## src/rtl/fila_ctrl_if.sv

```systemverilog
// fila_ctrl_if: handshake and queue-side bus of the fila sequencing controller.
// master = producers, consumer and the fila queue (the environment).
// slave  = fila_ctrl itself.
`timescale 1ns/1ps
interface fila_ctrl_if #(parameter int DW = 8);
  // Producer A write port
  logic          req_a;
  logic [DW-1:0] data_a;
  logic          ack_a;
  // Producer B write port
  logic          req_b;
  logic [DW-1:0] data_b;
  logic          ack_b;
  // Consumer read port
  logic          rd_req;
  logic          rd_valid;
  logic [DW-1:0] rd_data;
  // fila queue side
  logic [DW-1:0] fila_data;
  logic          fila_enq;
  logic          fila_deq;
  logic [DW-1:0] fila_dout;

  modport master (
    output req_a, data_a, req_b, data_b, rd_req, fila_dout,
    input  ack_a, ack_b, rd_valid, rd_data, fila_data, fila_enq, fila_deq
  );

  modport slave (
    input  req_a, data_a, req_b, data_b, rd_req, fila_dout,
    output ack_a, ack_b, rd_valid, rd_data, fila_data, fila_enq, fila_deq
  );
endinterface

```

## src/rtl/fila_ctrl.sv

```systemverilog
// fila_ctrl: serialises two producers and one consumer onto the 8-entry fila
// queue. One queue operation is in flight at a time; reads take priority,
// writers are served round-robin. Keeps an exact occupancy count because the
// queue's own length output lags by a cycle.
// Optional build macro FILA_CTRL_STATS_EN: saturating enqueue/dequeue totals.
`timescale 1ns/1ps
module fila_ctrl #(
  parameter int DEPTH = 8,
  parameter int DW    = 8
) (
  input  logic         clk_10KHz,
  input  logic         reset,
  fila_ctrl_if.slave   bus,
  output logic [7:0]   count,
  output logic         full,
  output logic         empty,
  output logic [7:0]   enq_total,
  output logic [7:0]   deq_total
);

  typedef enum logic [2:0] {
    S_IDLE  = 3'd0,
    S_ENQ   = 3'd1,
    S_DEQ   = 3'd2,
    S_SHIFT = 3'd3,
    S_RESP  = 3'd4
  } state_e;

  localparam logic       SEL_A   = 1'b0;
  localparam logic       SEL_B   = 1'b1;
  localparam logic [7:0] DEPTH_C = 8'(DEPTH);

  state_e        state_q, state_d;
  logic          winner_q, winner_d;   // producer granted for the current ENQ
  logic          rr_last_q;            // producer granted most recently
  logic [7:0]    count_q;
  logic [DW-1:0] rd_data_q;

  assign count = count_q;
  assign full  = (count_q == DEPTH_C);
  assign empty = (count_q == 8'd0);

  // State register: FSM state plus the grant decided in IDLE.
  // NOTE: sequential state uses non-blocking (<=) so every flop samples
  // pre-edge values regardless of the order blocks are evaluated.
  always_ff @(posedge clk_10KHz or posedge reset) begin
    if (reset) begin
      state_q  <= S_IDLE;
      winner_q <= SEL_A;
    end else begin
      state_q  <= state_d;
      winner_q <= winner_d;
    end
  end

  // Next-state logic: arbitration happens only in IDLE, reads first.
  // NOTE: every signal gets a default before the case so no path leaves it
  // unassigned, which would otherwise infer a latch.
  always_comb begin
    state_d  = state_q;
    winner_d = winner_q;
    case (state_q)
      S_IDLE: begin
        if (bus.rd_req && !empty) begin
          state_d = S_DEQ;
        end else if ((bus.req_a || bus.req_b) && !full) begin
          state_d  = S_ENQ;
          // Tie goes to whoever was not served last; otherwise the lone requester.
          winner_d = (bus.req_a && bus.req_b) ? ~rr_last_q : bus.req_b;
        end
      end
      S_ENQ:   state_d = S_IDLE;
      S_DEQ:   state_d = S_SHIFT;
      S_SHIFT: state_d = S_RESP;
      S_RESP:  state_d = S_IDLE;
      default: state_d = S_IDLE;
    endcase
  end

  // Output decode: Moore strobes from the state registers; write data is the
  // granted producer's word as presented during the ENQ cycle.
  always_comb begin
    bus.ack_a     = 1'b0;
    bus.ack_b     = 1'b0;
    bus.fila_enq  = 1'b0;
    bus.fila_deq  = 1'b0;
    bus.rd_valid  = 1'b0;
    bus.fila_data = '0;
    case (state_q)
      S_ENQ: begin
        bus.fila_enq  = 1'b1;
        bus.ack_a     = (winner_q == SEL_A);
        bus.ack_b     = (winner_q == SEL_B);
        bus.fila_data = (winner_q == SEL_B) ? bus.data_b : bus.data_a;
      end
      S_DEQ:   bus.fila_deq = 1'b1;
      S_RESP:  bus.rd_valid = 1'b1;
      default: ;
    endcase
  end

  // Datapath: occupancy, round-robin history and captured read word.
  // fila presents the dequeued word during SHIFT, so it is captured there.
  always_ff @(posedge clk_10KHz or posedge reset) begin
    if (reset) begin
      count_q   <= 8'd0;
      rr_last_q <= SEL_B;
      rd_data_q <= '0;
    end else begin
      if (state_q == S_ENQ) begin
        rr_last_q <= winner_q;
        if (count_q != DEPTH_C) count_q <= count_q + 8'd1;
      end
      if (state_q == S_SHIFT) begin
        rd_data_q <= bus.fila_dout;
        if (count_q != 8'd0) count_q <= count_q - 8'd1;
      end
    end
  end

  assign bus.rd_data = rd_data_q;

`ifdef FILA_CTRL_STATS_EN
  logic [7:0] enq_total_q, deq_total_q;

  // Saturating totals: one per ENQ cycle, one per SHIFT cycle.
  always_ff @(posedge clk_10KHz or posedge reset) begin
    if (reset) begin
      enq_total_q <= 8'd0;
      deq_total_q <= 8'd0;
    end else begin
      if (state_q == S_ENQ && enq_total_q != 8'hFF)   enq_total_q <= enq_total_q + 8'd1;
      if (state_q == S_SHIFT && deq_total_q != 8'hFF) deq_total_q <= deq_total_q + 8'd1;
    end
  end

  assign enq_total = enq_total_q;
  assign deq_total = deq_total_q;
`else
  assign enq_total = 8'd0;
  assign deq_total = 8'd0;
`endif

endmodule

```

## src/flat_wrapper.sv

```systemverilog
// flat-port wrapper written by rule: the top's interface ports become plain ports
module fila_ctrl_flat 
#(
  parameter int DEPTH = 8,
  parameter int DW    = 8
)
  (clk_10KHz, reset, count, full, empty, enq_total, deq_total, bus_req_a, bus_data_a, bus_req_b, bus_data_b, bus_rd_req, bus_fila_dout, bus_ack_a, bus_ack_b, bus_rd_valid, bus_rd_data, bus_fila_data, bus_fila_enq, bus_fila_deq);
  fila_ctrl_if #(.DW(DW)) bus_i ();
  input  logic clk_10KHz;
  input  logic reset;
  output logic [7:0] count;
  output logic full;
  output logic empty;
  output logic [7:0] enq_total;
  output logic [7:0] deq_total;
  input wire logic [$bits(bus_i.req_a)-1:0] bus_req_a;
  input wire logic [$bits(bus_i.data_a)-1:0] bus_data_a;
  input wire logic [$bits(bus_i.req_b)-1:0] bus_req_b;
  input wire logic [$bits(bus_i.data_b)-1:0] bus_data_b;
  input wire logic [$bits(bus_i.rd_req)-1:0] bus_rd_req;
  input wire logic [$bits(bus_i.fila_dout)-1:0] bus_fila_dout;
  output wire logic [$bits(bus_i.ack_a)-1:0] bus_ack_a;
  output wire logic [$bits(bus_i.ack_b)-1:0] bus_ack_b;
  output wire logic [$bits(bus_i.rd_valid)-1:0] bus_rd_valid;
  output wire logic [$bits(bus_i.rd_data)-1:0] bus_rd_data;
  output wire logic [$bits(bus_i.fila_data)-1:0] bus_fila_data;
  output wire logic [$bits(bus_i.fila_enq)-1:0] bus_fila_enq;
  output wire logic [$bits(bus_i.fila_deq)-1:0] bus_fila_deq;
  assign bus_i.req_a = bus_req_a;
  assign bus_i.data_a = bus_data_a;
  assign bus_i.req_b = bus_req_b;
  assign bus_i.data_b = bus_data_b;
  assign bus_i.rd_req = bus_rd_req;
  assign bus_i.fila_dout = bus_fila_dout;
  assign bus_ack_a = bus_i.ack_a;
  assign bus_ack_b = bus_i.ack_b;
  assign bus_rd_valid = bus_i.rd_valid;
  assign bus_rd_data = bus_i.rd_data;
  assign bus_fila_data = bus_i.fila_data;
  assign bus_fila_enq = bus_i.fila_enq;
  assign bus_fila_deq = bus_i.fila_deq;
  fila_ctrl #(.DEPTH(DEPTH), .DW(DW)) u_core (.clk_10KHz(clk_10KHz), .reset(reset), .bus(bus_i), .count(count), .full(full), .empty(empty), .enq_total(enq_total), .deq_total(deq_total));
endmodule
```

## config.mk

```make
export PLATFORM = asap7
export DESIGN_NAME = fila_ctrl_flat
export DESIGN_NICKNAME = d
export VERILOG_FILES = /design/src/rtl/fila_ctrl_if.sv /design/src/rtl/fila_ctrl.sv /design/src/flat_wrapper.sv
export SDC_FILE = /design/constraint.sdc
export NUM_CORES = 1
export LEC_CHECK = 0
export BUFFER_PORTS_ARGS = -buffer_cell BUFx2_ASAP7_75t_R
export CAP_MARGIN = 30
export CELL_PAD_IN_SITES_DETAIL_PLACEMENT = 1
export CELL_PAD_IN_SITES_GLOBAL_PLACEMENT = 1
export CORE_ASPECT_RATIO = 1.1
export CORE_MARGIN = 1
export CORE_UTILIZATION = 30
export CORNER = BC
export CTS_CLUSTER_DIAMETER = 10
export DETAILED_ROUTE_END_ITERATION = 12
export PLACE_DENSITY = 0.73
export SETUP_SLACK_MARGIN = 2.0
export SLEW_MARGIN = 0
export SYNTH_ARGS = -nofsm -noshare
export SYNTH_HDL_FRONTEND = slang
export SYNTH_SLANG_ARGS = --single-unit
```

## constraint.sdc

```tcl
# times in ps, capacitances in fF
create_clock -name clk_10KHz -period 260 [get_ports clk_10KHz]
set_input_delay 39 -clock clk_10KHz [delete_from_list [all_inputs] [get_ports clk_10KHz]]
set_output_delay 39 -clock clk_10KHz [all_outputs]
set_load 1 [all_outputs]
```

## asap7_excerpts/config.mk

```make
# Excerpt of asap7/config.mk
# A value set with ?= is a default, which the design's own settings replace.
export DONT_USE_CELLS          = *x1p*_ASAP7* *xp*_ASAP7*
export DONT_USE_CELLS          += SDF* ICG*
export PLACE_DENSITY ?= 0.60
export MIN_ROUTING_LAYER       ?= M2
export MIN_CLK_ROUTING_LAYER   ?= M4
export MAX_ROUTING_LAYER       ?= M7
```

## asap7_excerpts/tech.lef

```lef
# Excerpt of asap7/lef/asap7_tech_1x_201209.lef
LAYER M1
  TYPE ROUTING ;
  DIRECTION VERTICAL ;
  PITCH 0.036 ;
  WIDTH 0.018 ;
END M1
LAYER M2
  TYPE ROUTING ;
  DIRECTION HORIZONTAL ;
  WIDTH 0.018 ;
  PITCH 0.045 0.036 ;
END M2
LAYER M3
  TYPE ROUTING ;
  DIRECTION VERTICAL ;
  PITCH 0.036 ;
  WIDTH 0.018 ;
END M3
LAYER M4
  TYPE ROUTING ;
  DIRECTION HORIZONTAL ;
  PITCH 0.048 ;
  WIDTH 0.024 ;
END M4
LAYER M5
  TYPE ROUTING ;
  DIRECTION VERTICAL ;
  PITCH 0.048 ;
  WIDTH 0.024 ;
END M5
LAYER M6
  TYPE ROUTING ;
  DIRECTION HORIZONTAL ;
  PITCH 0.064 ;
  WIDTH 0.032 ;
END M6
LAYER M7
  TYPE ROUTING ;
  DIRECTION VERTICAL ;
  PITCH 0.064 ;
  WIDTH 0.032 ;
  TYPE ROUTING ;
  DIRECTION VERTICAL ;
END M7
# Excerpt of asap7/lef/asap7sc7p5t_28_R_1x_220121a.lef
SITE asap7sc7p5t
  CLASS CORE ;
  SIZE 0.054 BY 0.270 ;
END asap7sc7p5t
```

## asap7_excerpts/setRC.tcl

```tcl
# Excerpt of asap7/setRC.tcl
# Resistance in kohm and capacitance in fF, per um of wire. Final timing uses extracted values instead.
set_layer_rc -layer M2 -resistance 4.62311E-02 -capacitance 1.84542E-01
set_layer_rc -layer M3 -resistance 3.63251E-02 -capacitance 1.53955E-01
set_layer_rc -layer M4 -resistance 2.03083E-02 -capacitance 1.89434E-01
set_layer_rc -layer M5 -resistance 1.93005E-02 -capacitance 1.71593E-01
set_layer_rc -layer M6 -resistance 1.18619E-02 -capacitance 1.76146E-01
set_layer_rc -layer M7 -resistance 1.25311E-02 -capacitance 1.47030E-01
set_wire_rc -signal -resistance 3.23151E-02 -capacitance 1.73323E-01
set_wire_rc -clock -resistance 5.13971E-02 -capacitance 1.44549E-01
```

## asap7_excerpts/cells.lib

```liberty
/* Excerpt of the cell library that the flow read, with its values unchanged. Cells: for some kinds
   of gate, the type with the most instances after synthesis of run 1. Some cells of the worst setup
   path after synthesis of run 1 are included. Delay tables are given for some arcs of that path,
   cut to the rows and columns near its slews and loads. All files have the units and conditions of
   the first. Everything else is left out. */
/* asap7/lib/NLDM/asap7sc7p5t_INVBUF_RVT_FF_nldm_220122.lib.gz */
library (asap7sc7p5t_INVBUF_RVT_FF_nldm_211120) {
  delay_model : table_lookup;
  capacitive_load_unit (1,ff);
  leakage_power_unit : "1pW";
  time_unit : "1ps";
  voltage_unit : "1V";
  nom_temperature : 0;
  nom_voltage : 0.77;
  operating_conditions (PVT_0P77V_0C) {
    process : 1;
    temperature : 0;
    voltage : 0.77;
  }
  lu_table_template (delay_template_7x7_x1) {
    variable_1 : input_net_transition;
    variable_2 : total_output_net_capacitance;
  }
  cell (BUFx2_ASAP7_75t_R) {
    area : 0.0729;
    leakage_power () {
      value : 86.9786;
    }
    pin (Y) {
      direction : output;
      function : "A";
      timing () {
        related_pin : "A";
        timing_sense : positive_unate;
        timing_type : combinational;
        cell_rise (delay_template_7x7_x1) {
          index_1 ("20, 40");
          index_2 ("5.76, 11.52, 23.04");
          values ( \
            "23.4934, 31.2509, 46.5124", \
            "27.2907, 35.1222, 50.3904" \
          );
        }
      }
    }
    pin (A) {
      direction : input;
      capacitance : 0.577042;
    }
  }
  cell (INVx1_ASAP7_75t_R) {
    area : 0.04374;
    leakage_power () {
      value : 32.6162;
    }
    pin (Y) {
      direction : output;
      function : "!A";
      timing () {
        related_pin : "A";
        timing_sense : negative_unate;
        timing_type : combinational;
        cell_fall (delay_template_7x7_x1) {
          index_1 ("20, 40");
          index_2 ("2.88, 5.76, 11.52");
          values ( \
            "14.3589, 21.2492, 34.4354", \
            "18.6943, 27.2499, 40.9069" \
          );
        }
      }
    }
    pin (A) {
      direction : input;
      capacitance : 0.683716;
    }
  }
}
/* asap7/lib/NLDM/asap7sc7p5t_SIMPLE_RVT_FF_nldm_211120.lib.gz */
library (asap7sc7p5t_SIMPLE_RVT_FF_nldm_250407) {
  lu_table_template (delay_template_7x7) {
    variable_1 : input_net_transition;
    variable_2 : total_output_net_capacitance;
  }
  cell (AND2x2_ASAP7_75t_R) {
    area : 0.08748;
    pin (Y) {
      direction : output;
      function : "(A * B)";
      timing () {
        related_pin : "B";
        timing_sense : positive_unate;
        timing_type : combinational;
        cell_rise (delay_template_7x7) {
          index_1 ("20, 40");
          index_2 ("1.44, 2.88");
          values ( \
            "18.674, 21.1732", \
            "22.2, 24.7497" \
          );
        }
      }
    }
    pin (A) {
      direction : input;
      capacitance : 0.565527;
    }
    pin (B) {
      direction : input;
      capacitance : 0.577011;
    }
  }
  cell (OR3x1_ASAP7_75t_R) {
    area : 0.08748;
    pin (Y) {
      direction : output;
      function : "(A) + (B) + (C)";
      timing () {
        related_pin : "C";
        timing_sense : positive_unate;
        timing_type : combinational;
        cell_fall (delay_template_7x7) {
          index_1 ("20, 40");
          index_2 ("1.44, 2.88, 5.76");
          values ( \
            "24.8895, 29.1497, 36.5426", \
            "27.5249, 31.9081, 39.4055" \
          );
        }
      }
    }
    pin (A) {
      direction : input;
      capacitance : 0.653695;
    }
    pin (B) {
      direction : input;
      capacitance : 0.613187;
    }
    pin (C) {
      direction : input;
      capacitance : 0.646268;
    }
  }
}
/* asap7/lib/NLDM/asap7sc7p5t_SEQ_RVT_FF_nldm_220123.lib */
library (asap7sc7p5t_SEQ_RVT_FF_nldm_220123) {
  lu_table_template (delay_template_7x7) {
    variable_1 : input_net_transition;
    variable_2 : total_output_net_capacitance;
  }
  cell (DFFASRHQNx1_ASAP7_75t_R) {
    area : 0.37908;
    leakage_power () {
      value : 190.671;
    }
    pin (QN) {
      direction : output;
      function : "IQN";
      timing () {
        related_pin : "CLK";
        timing_sense : non_unate;
        timing_type : rising_edge;
        cell_rise (delay_template_7x7) {
          index_1 ("5, 10");
          index_2 ("2.88, 5.76");
          values ( \
            "46.3054, 55.9834", \
            "47.8334, 57.5094" \
          );
        }
      }
    }
    pin (CLK) {
      direction : input;
      capacitance : 0.503152;
    }
    pin (D) {
      direction : input;
      capacitance : 0.623429;
    }
    pin (RESETN) {
      direction : input;
      capacitance : 0.802909;
    }
    pin (SETN) {
      direction : input;
      capacitance : 1.16446;
    }
    ff (IQN,IQNN) {
      clear : "!SETN";
      clocked_on : "CLK";
      next_state : "!D";
      preset : "!RESETN";
    }
  }
}
```

[After elaboration in Yosys (flattened, before gate mapping)]
Index checks and enable logic that the tools add are counted.
Cells by class
  add/sub/neg operators: 2
  equality and inequality tests: 7
  multiplexer cells: 15
  bitwise logic cells: 3
  reduce and logical (&&, ||, !) cells: 10
Operator list (count)
  $mux 8: 6
  $pmux 3 s3: 1
  $add 8x1->8 const B: 1
  $eq 8x4->1 const B: 1
  $logic_not 8->1: 1
  $ne 8x4->1 const B: 1
  $reduce_bool 8->1: 1
  $sub 8x1->8 const B: 1
  $eq 3x2->1 const B: 2
  $mux 1: 6
  $mux 3: 2
  $eq 3x1->1 const B: 1
  $eq 3x3->1 const B: 1
  $logic_and 1x1->1: 3
  $logic_not 3->1: 1
  $ne 3x1->1 const B: 1
  $not 1->1: 3
  $reduce_and 3->1: 1
  $logic_not 1->1: 2
  $logic_or 1x1->1: 1
Word-level totals
  flip-flop bits (word level): 21
  input bits: 29
  output and inout port bits: 47
  word-level logic and storage cells: 42

[Logic depth before layout (Yosys ltp)]
Gate-level depths: netlist of run 1.
  depth after elaboration: 6
  depth in mapped cells: 6
  depth with buffers taken out: 5

[Worst setup path after synthesis of run 1]
No wires, ideal clock.
  kind: reg2out
  start point: reg u_core.state_q[2]
  end point: out bus_ack_b
  arrival: 154.2 ps
  required time: 221.0 ps
  path slack: 66.8 ps
  cell stages (with the launch flop): 6
  path buffers: 1
  path through: DFFASRHQNx1 -> INVx1 -> OR3x1 -> INVx1 -> BUFx2 -> AND2x2
Between the ends
  cells in the longest elaborated chain, start to end: 2
Ends and longest elaborated chain
  start, declared: line fila_ctrl.sv:33  | state_e state_q, state_d;
  start signal, assigned: line fila_ctrl.sv:51  | state_q <= state_d;
  $eq 3x1->1: line fila_ctrl.sv:89  | case (state_q)
  $mux 1: line fila_ctrl.sv:89
  end, declared: line flat_wrapper.sv:23  | output wire logic [$bits(bus_i.ack_b)-1:0] bus_ack_b;
Every way passes these cells.

[Final worst setup path of run 1]
  start point: reg u_core.state_q[2]
  end point: out bus_ack_a
Between the ends
  cells in the longest elaborated chain, start to end: 2
Ends and longest elaborated chain
  $eq 3x1->1: line fila_ctrl.sv:89
  $mux 1: line fila_ctrl.sv:89
  end, declared: line flat_wrapper.sv:22  | output wire logic [$bits(bus_i.ack_a)-1:0] bus_ack_a;
Every way passes these cells.

[The excerpt's cells in the synthesized netlist of run 1]
Instances and area
  INVx1: count 28, area 1.225 sq um
  BUFx2: count 24, area 1.750 sq um
  DFFASRHQNx1: count 21, area 7.961 sq um
  AND2x2: count 19, area 1.662 sq um
  OR3x1: count 3, area 0.262 sq um
  other types (26): count 87, area 9.010 sq um
  all cells: count 182, area 21.870 sq um

[Slew, load and delay along the worst setup path after synthesis of run 1]
No wires, ideal clock.
Launch
  kind: reg2out
  launch clock arrival: 0.0 ps
Arc by arc
  DFFASRHQNx1: arc CLK->QN, edges rise->rise, slew at the input 0.0 ps, fanout 6, load 3.52 fF, arc delay 46.9 ps
  INVx1: arc A->Y, edges rise->fall, slew at the input 31.1 ps, fanout 7, load 4.14 fF, arc delay 20.2 ps
  OR3x1: arc C->Y, edges fall->fall, slew at the input 26.4 ps, fanout 3, load 2.41 fF, arc delay 28.6 ps
  INVx1: arc A->Y, edges fall->rise, slew at the input 16.9 ps, fanout 5, load 3.22 fF, arc delay 15.9 ps
  BUFx2: arc A->Y, edges rise->rise, slew at the input 22.6 ps, fanout 10, load 6.10 fF, arc delay 24.4 ps
  AND2x2: arc B->Y, edges rise->rise, slew at the input 21.2 ps, fanout 1, load 1.00 fF, arc delay 18.1 ps
End of the path
  arrival: 154.2 ps
  required time: 221.0 ps
  path slack: 66.8 ps

==> results of run 1 <==
## final timing paths
path,startpoint,to,slack (ps),depth (start not counted)
worst max-delay path,u_core.state_q[2]$_DFFE_PP0P_,bus_ack_a,14,5
worst min-delay path,bus_fila_dout[1],u_core.bus.rd_data[1]$_DFFE_PP0P_,23,3
worst max register to register,u_core.count[1]$_DFF_PP0_,u_core.count[7]$_DFF_PP0_,60,4
worst min register to register,u_core.rr_last_q$_DFFE_PP1P_,u_core.rr_last_q$_DFFE_PP1P_,40,1
max in group asynchronous,reset,u_core.rr_last_q$_DFFE_PP1P_,177,2
min in group asynchronous,reset,u_core.count[2]$_DFF_PP0_,30,2
## report_power, final
group	switching, uW	internal (uW)	leakage [uW]
Clock	43.5	18.5	0.000196
Combinational	241	273	0.0120
Sequential	61.7	203	0.00244
## state kept, by name, summed over array words and instances (netlist names)
| register | cells |
|---|---|
| u_core.count | 8 |
| u_core.rr_last_q | 1 |
| u_core.state_q | 3 |
| u_core.winner_q | 1 |
| u_core.bus.rd_data | 8 |
## worst max-delay path, delay by kind of cell (launching register included)
family                 cells  cell delay, ps
buffers and inverters      3              58
flip-flops                 1              56
AND/OR/NAND/NOR            2              54
## cells by family after synthesis
family          Yosys count  share of synthesized area (%)
flops                    21                           36.4
other cells               2                          0.400
xor+xnor                  2                           1.47
buf+inv                  55                           15.5
compound gates           41                           19.6
simple gates             61                           26.7
## cell type report
| type | instances | share of cell area (%) |
|---|---|---|
| clock buffers | 3 | 0.776 |
| clock inverters | 1 | 0.311 |
| inverters | 28 | 4.40 |
| multi-input cells | 104 | 37.1 |
| flip-flops and latches | 21 | 28.3 |
| well taps | 64 | 6.63 |
| tie cells | 37 | 5.75 |
| repair buffers | 64 | 16.8 |
## synth_stat cells (3+ instances only)
library cell / instances
OR5x1: 3
AND3x1: 5
OR3x1: 3
OA211x2: 5
AO21x1: 14
DFFASRHQNx1: 21
INVx1: 28
OA21x2: 13
AND2x2: 19
BUFx2: 24
AND4x1: 4
OR2x2: 9
NAND2x1: 7
OR4x1: 5
## what timing repair did
item,in CTS,in global routing
setup endpoints to repair,1,0
gates resized for setup,1,0
hold buffers,0,0
## stage by stage
stage	util [%]	hold WS (ps)
2_1_floorplan	-	37.8
3_3_place_gp	39.8	39.3
3_5_place_dp	39.8	39.4
4_1_cts	40.3	23.3
5_1_grt	40.3	22.2
6_report	40.3	23.5
## per-layer routing
layer / global-route usage, % / part of all wire [%] / vias up
M7: 0 / 0 / -
M6: 0 / 0 / 0
M5: 2.89 / 8.0 / 0
M4: 3.52 / 11 / 55
M3: 11.3 / 46 / 105
M2: 12.4 / 35 / 966
M1: - / - / 702
==> qor.txt, run 1 <==
TritonRoute pass-1 iters -> 3
Synth Register Bits -> 21
Die ar. -> 111 sq um
Drt total wl -> 535 um
GP Congestion -> 0.525
Core area -> 70.0 sq um
Clock sinks -> 21
Die Y -> 11.0 um
Pre-CTS WS -> 43.6 ps
Initial Utilization -> 31.3%
Iter 0 DRT Violations -> 36
Largest net degree at the start of global routing -> 22
Wire length on M2 -> 187 um
Share of the synthesized area in the top cell type -> 36.4%
Outcome -> finished clean
Worst-Skew Late Latency -> 37 ps
Hold Path Class -> primary input to flip-flop
Routed M3 length -> 246 um
Total track usage -> 6.09%
Number of remaining DRC errors -> 0
Clk slew on worst S/H paths -> 31 ps
FF+latch area -> 7.96 sq um
Fin cells -> 322
Crit path max fanout -> 14
Mean routed wirelength per cell -> 1.66 um
Dominant cells by area after synthesis -> DFFASRHQNx1 (36%), BUFx2 (8.0%), AND2x2 (7.6%)
Via count -> 1,828
Ys async rst share -> 100%
Power consumption -> 841 uW
Final nets -> 288
Most frequent cells in the layout -> BUFx2 (62), INVx1 (27), DFFASRHQNx1 (21), TIEHIx1 (21), AND2x2 (19)
Port bufs -> 59
Mapped Cells -> 182
Number of global-route vias before repair -> 1,837
Arrival @ worst endpoint -> 207 ps
Post-synthesis cell type count -> 31
Setup TNS -> 0 ps
Vias per inst -> 5.68
Worst EP required -> 221 ps
Area grow syn2layout -> 28.8%
Area after DPL -> 27.8 sq um
Root Buffer -> BUFx2
I/O Pins -> 76
Final min period -> 246 ps
Peak VDD IR -> 4270 uV
Power Density -> 29,800 nW/um^2
CTS Buffer Depth -> 2
Post-synthesis sequential area ratio -> 36.4%
Largest stage delay, worst path -> 56 ps
YS warnings -> 1
Critical Path Slowest Stage Cell -> DFFASRHQNx1
Fillers -> 495
Max-cap violation count -> 0
Biggest area consumer among synthesized cells -> DFFASRHQNx1
Placed insts -> 318
Final Hold Vio Count -> 0
Slew HR -> 57.5%
N_diodes -> 0
Rows -> 32
Fin crit share -> 94.7%
First-pass GRT wire length -> 862 um
Commonest non-fill, non-tap cell in the layout -> BUFx2
Share of cells above drive strength 1 -> 47.3%
Setup crit start kind -> flip-flop
Num CTS Buffers -> 3
Final Max Slew Viols -> 0
Crit-path cells -> INVx1, OR3x1, INVx2, AND2x2, BUFx2
Ys flop type -> DFFASRHQNx1
Post-Layout Inst Area -> 28.2 sq um
Worst Tran Pin Value -> 136 ps
Multi-input gate area -> 10.4 sq um
Endpoint type of the worst setup path -> output pin
Mean Syn Cell Area -> 0.120 sq um
HPWL Detailed -> 433 um
RSZ-0062 raised after global routing -> false
Final setup margin -> 13.8 ps
Post-Route Skew -> 3.24 ps
CTS H-tree depth -> 1
Antenna Nets Post-Route -> 0
Achievable Freq -> 4.06 GHz
Critical Setup Path Class -> flip-flop to output pin
Mapped Area -> 21.9 sq um
GRT Residual Overflow -> 0
Detail Route M4 WL -> 58 um
Leakage power -> 0.0146 uW
Postcts setup bufs -> 0
CTS tree -> built
Setup Viol. Count Final -> 0
Die Wd -> 10.1 um
No activity file was read; power rests on OpenSTA's default activity.
==> run 2: changes to the inputs <==
CORE_ASPECT_RATIO = default   (was 1.1)
==> qor.txt, run 2 (synthesis gave the netlist of run 1 again) <==
GRT Residual Overflow -> 0
Clk slew on worst S/H paths -> 30 ps
Sw frac -> 41.1%
R2r endpoint -> u_core.count[7]$_DFF_PP0_
Peak VDD IR -> 4920 uV
Largest net degree at the start of global routing -> 15
Worst Tran Pin Value -> 84.0 ps
Num CTS Buffers -> 3
GP Congestion -> 0.523
Setup TNS -> 0 ps
Vias per inst -> 5.61
Number of global-route vias before repair -> 1,847
Antenna Nets Post-Route -> 0
Final nets -> 288
CTS Buffer Depth -> 2
TritonRoute pass-1 iters -> 4
Drt total wl -> 510 um
Initial Utilization -> 30.8%
Slew HR -> 73.8%
Worst-Skew Late Latency -> 37 ps
HPWL Detailed -> 424 um
Power share of the sequential group -> 31.6%
Mean routed wirelength per cell -> 1.59 um
Final Hold Vio Count -> 0
Setup crit start kind -> flip-flop
Total track usage -> 5.66%
Setup Viol. Count Final -> 0
Die Wd -> 10.5 um
Share of cells above drive strength 1 -> 47.3%
Pre-CTS WS -> 42.8 ps
Power consumption -> 833 uW
Outcome -> finished clean
Most frequent cells in the layout -> BUFx2 (62), INVx1 (27), DFFASRHQNx1 (21), TIEHIx1 (21), AND2x2 (19)
First-pass GRT wire length -> 828 um
Max-cap violation count -> 0
CTS tree -> built
Switching power total -> 342 uW
Iter 0 DRT Violations -> 46
Critical Setup Path Class -> flip-flop to output pin
Number of remaining DRC errors -> 0
Endpoint type of the worst setup path -> output pin
Worst EP required -> 221 ps
FF-to-FF setup slack -> 48 ps
Commonest non-fill, non-tap cell in the layout -> BUFx2
Core area -> 71.0 sq um
Leakage power -> 0.0146 uW
Arrival @ worst endpoint -> 206 ps
Clock sinks -> 21
Internal -> 491 uW
Reg-to-reg startpoint -> u_core.count[0]$_DFF_PP0_
Final Max Slew Viols -> 0
Final min period -> 245 ps
Hold Path Class -> primary input to async pin
Power Density -> 29,600 nW/um^2
Port bufs -> 59
Final setup margin -> 14.5 ps
Die Y -> 10.5 um
N_diodes -> 0
Area grow syn2layout -> 28.5%
Post-Route Skew -> 4.17 ps
Achievable Freq -> 4.07 GHz
Crit path max fanout -> 14
I/O Pins -> 76
Worst reg2reg path depth -> 4
RSZ-0062 raised after global routing -> false
CTS H-tree depth -> 1
Rows -> 31
Fin crit share -> 94.4%
Clock Power Share -> 7.2%
Final hold slack -> 14.3 ps
Die ar. -> 111 sq um
Via count -> 1,796
Combinational Power Share -> 61.2%
Root Buffer -> BUFx2
[run 2: cell counts in the layout (fill, tap and decap cells not counted)]
No cell type changed its count.
[run 2: timing repair]
item,4_1_cts,5_1_grt
hold buffers,0,0
endpoints found under the setup margin,1,0
endpoints found under the hold margin,0,0
gates resized for setup,1,0
setup buffers,0,0
[run 2: power groups by stage]
| stage | Sequential, uW | Combinational (uW) | Clock (uW) |
|---|---|---|---|
| floorplan | 234 | 444 | 0 |
| global placement | 267 | 512 | 0 |
| detailed placement | 268 | 513 | 0 |
| CTS | 264 | 516 | 61.8 |
| global route | 268 | 539 | 64.8 |
| finish | 263 | 510 | 60.3 |
[run 2: how the worst max path moves through the flow]
stage | to | slack [ps] | cells past startpoint | from
floorplan | bus_ack_b | 67 | 5 | u_core.state_q[2]$_DFFE_PP0P_
global placement | bus_ack_a | 46 | 5 | u_core.state_q[2]$_DFFE_PP0P_
detailed placement | bus_ack_a | 43 | 5 | u_core.state_q[2]$_DFFE_PP0P_
CTS | bus_ack_a | 13 | 5 | u_core.state_q[2]$_DFFE_PP0P_
global route | bus_ack_a | 7 | 5 | u_core.state_q[2]$_DFFE_PP0P_
finish | bus_ack_a | 15 | 5 | u_core.state_q[2]$_DFFE_PP0P_
[run 2: final cells by class]
cell class | count | area (sq um)
Tie cell | 37 | 1.62
Timing Repair Buffer | 64 | 4.74
Multi-Input combinational cell | 104 | 10.4
Inverter | 28 | 1.24
Fill cell | 507 | 42.9
Clock buffer | 3 | 0.219
Sequential cell | 21 | 7.96
Tap cell | 62 | 1.81
Clock inverter | 1 | 0.0875
[run 2: stage by stage]
stage / instances / util, % / cell area [sq um]
finish: 320 / 39.6 / 28.1
global placement: 316 / 39.2 / 27.8
floorplan: 217 / - / 23.4
global route: 320 / 39.6 / 28.1
detailed placement: 316 / 39.2 / 27.8
CTS: 320 / 39.6 / 28.1
[run 2: metal layers]
metal  track usage (%)  up-vias  wire length, um
M1                   -      702                -
M2                12.4      922              199
M3                10.2      122              215
M4                3.25       50               56
M5                2.05        0               38
M6                   0        0                0
M7                   0        -                0
[run 2: worst max-delay path, cell delays in order, from the launching register on]
cell,delay (ps)
DFFASRHQNx1,57
INVx1,23
OR3x1,32
INVx2,21
AND2x2,22
BUFx2,14
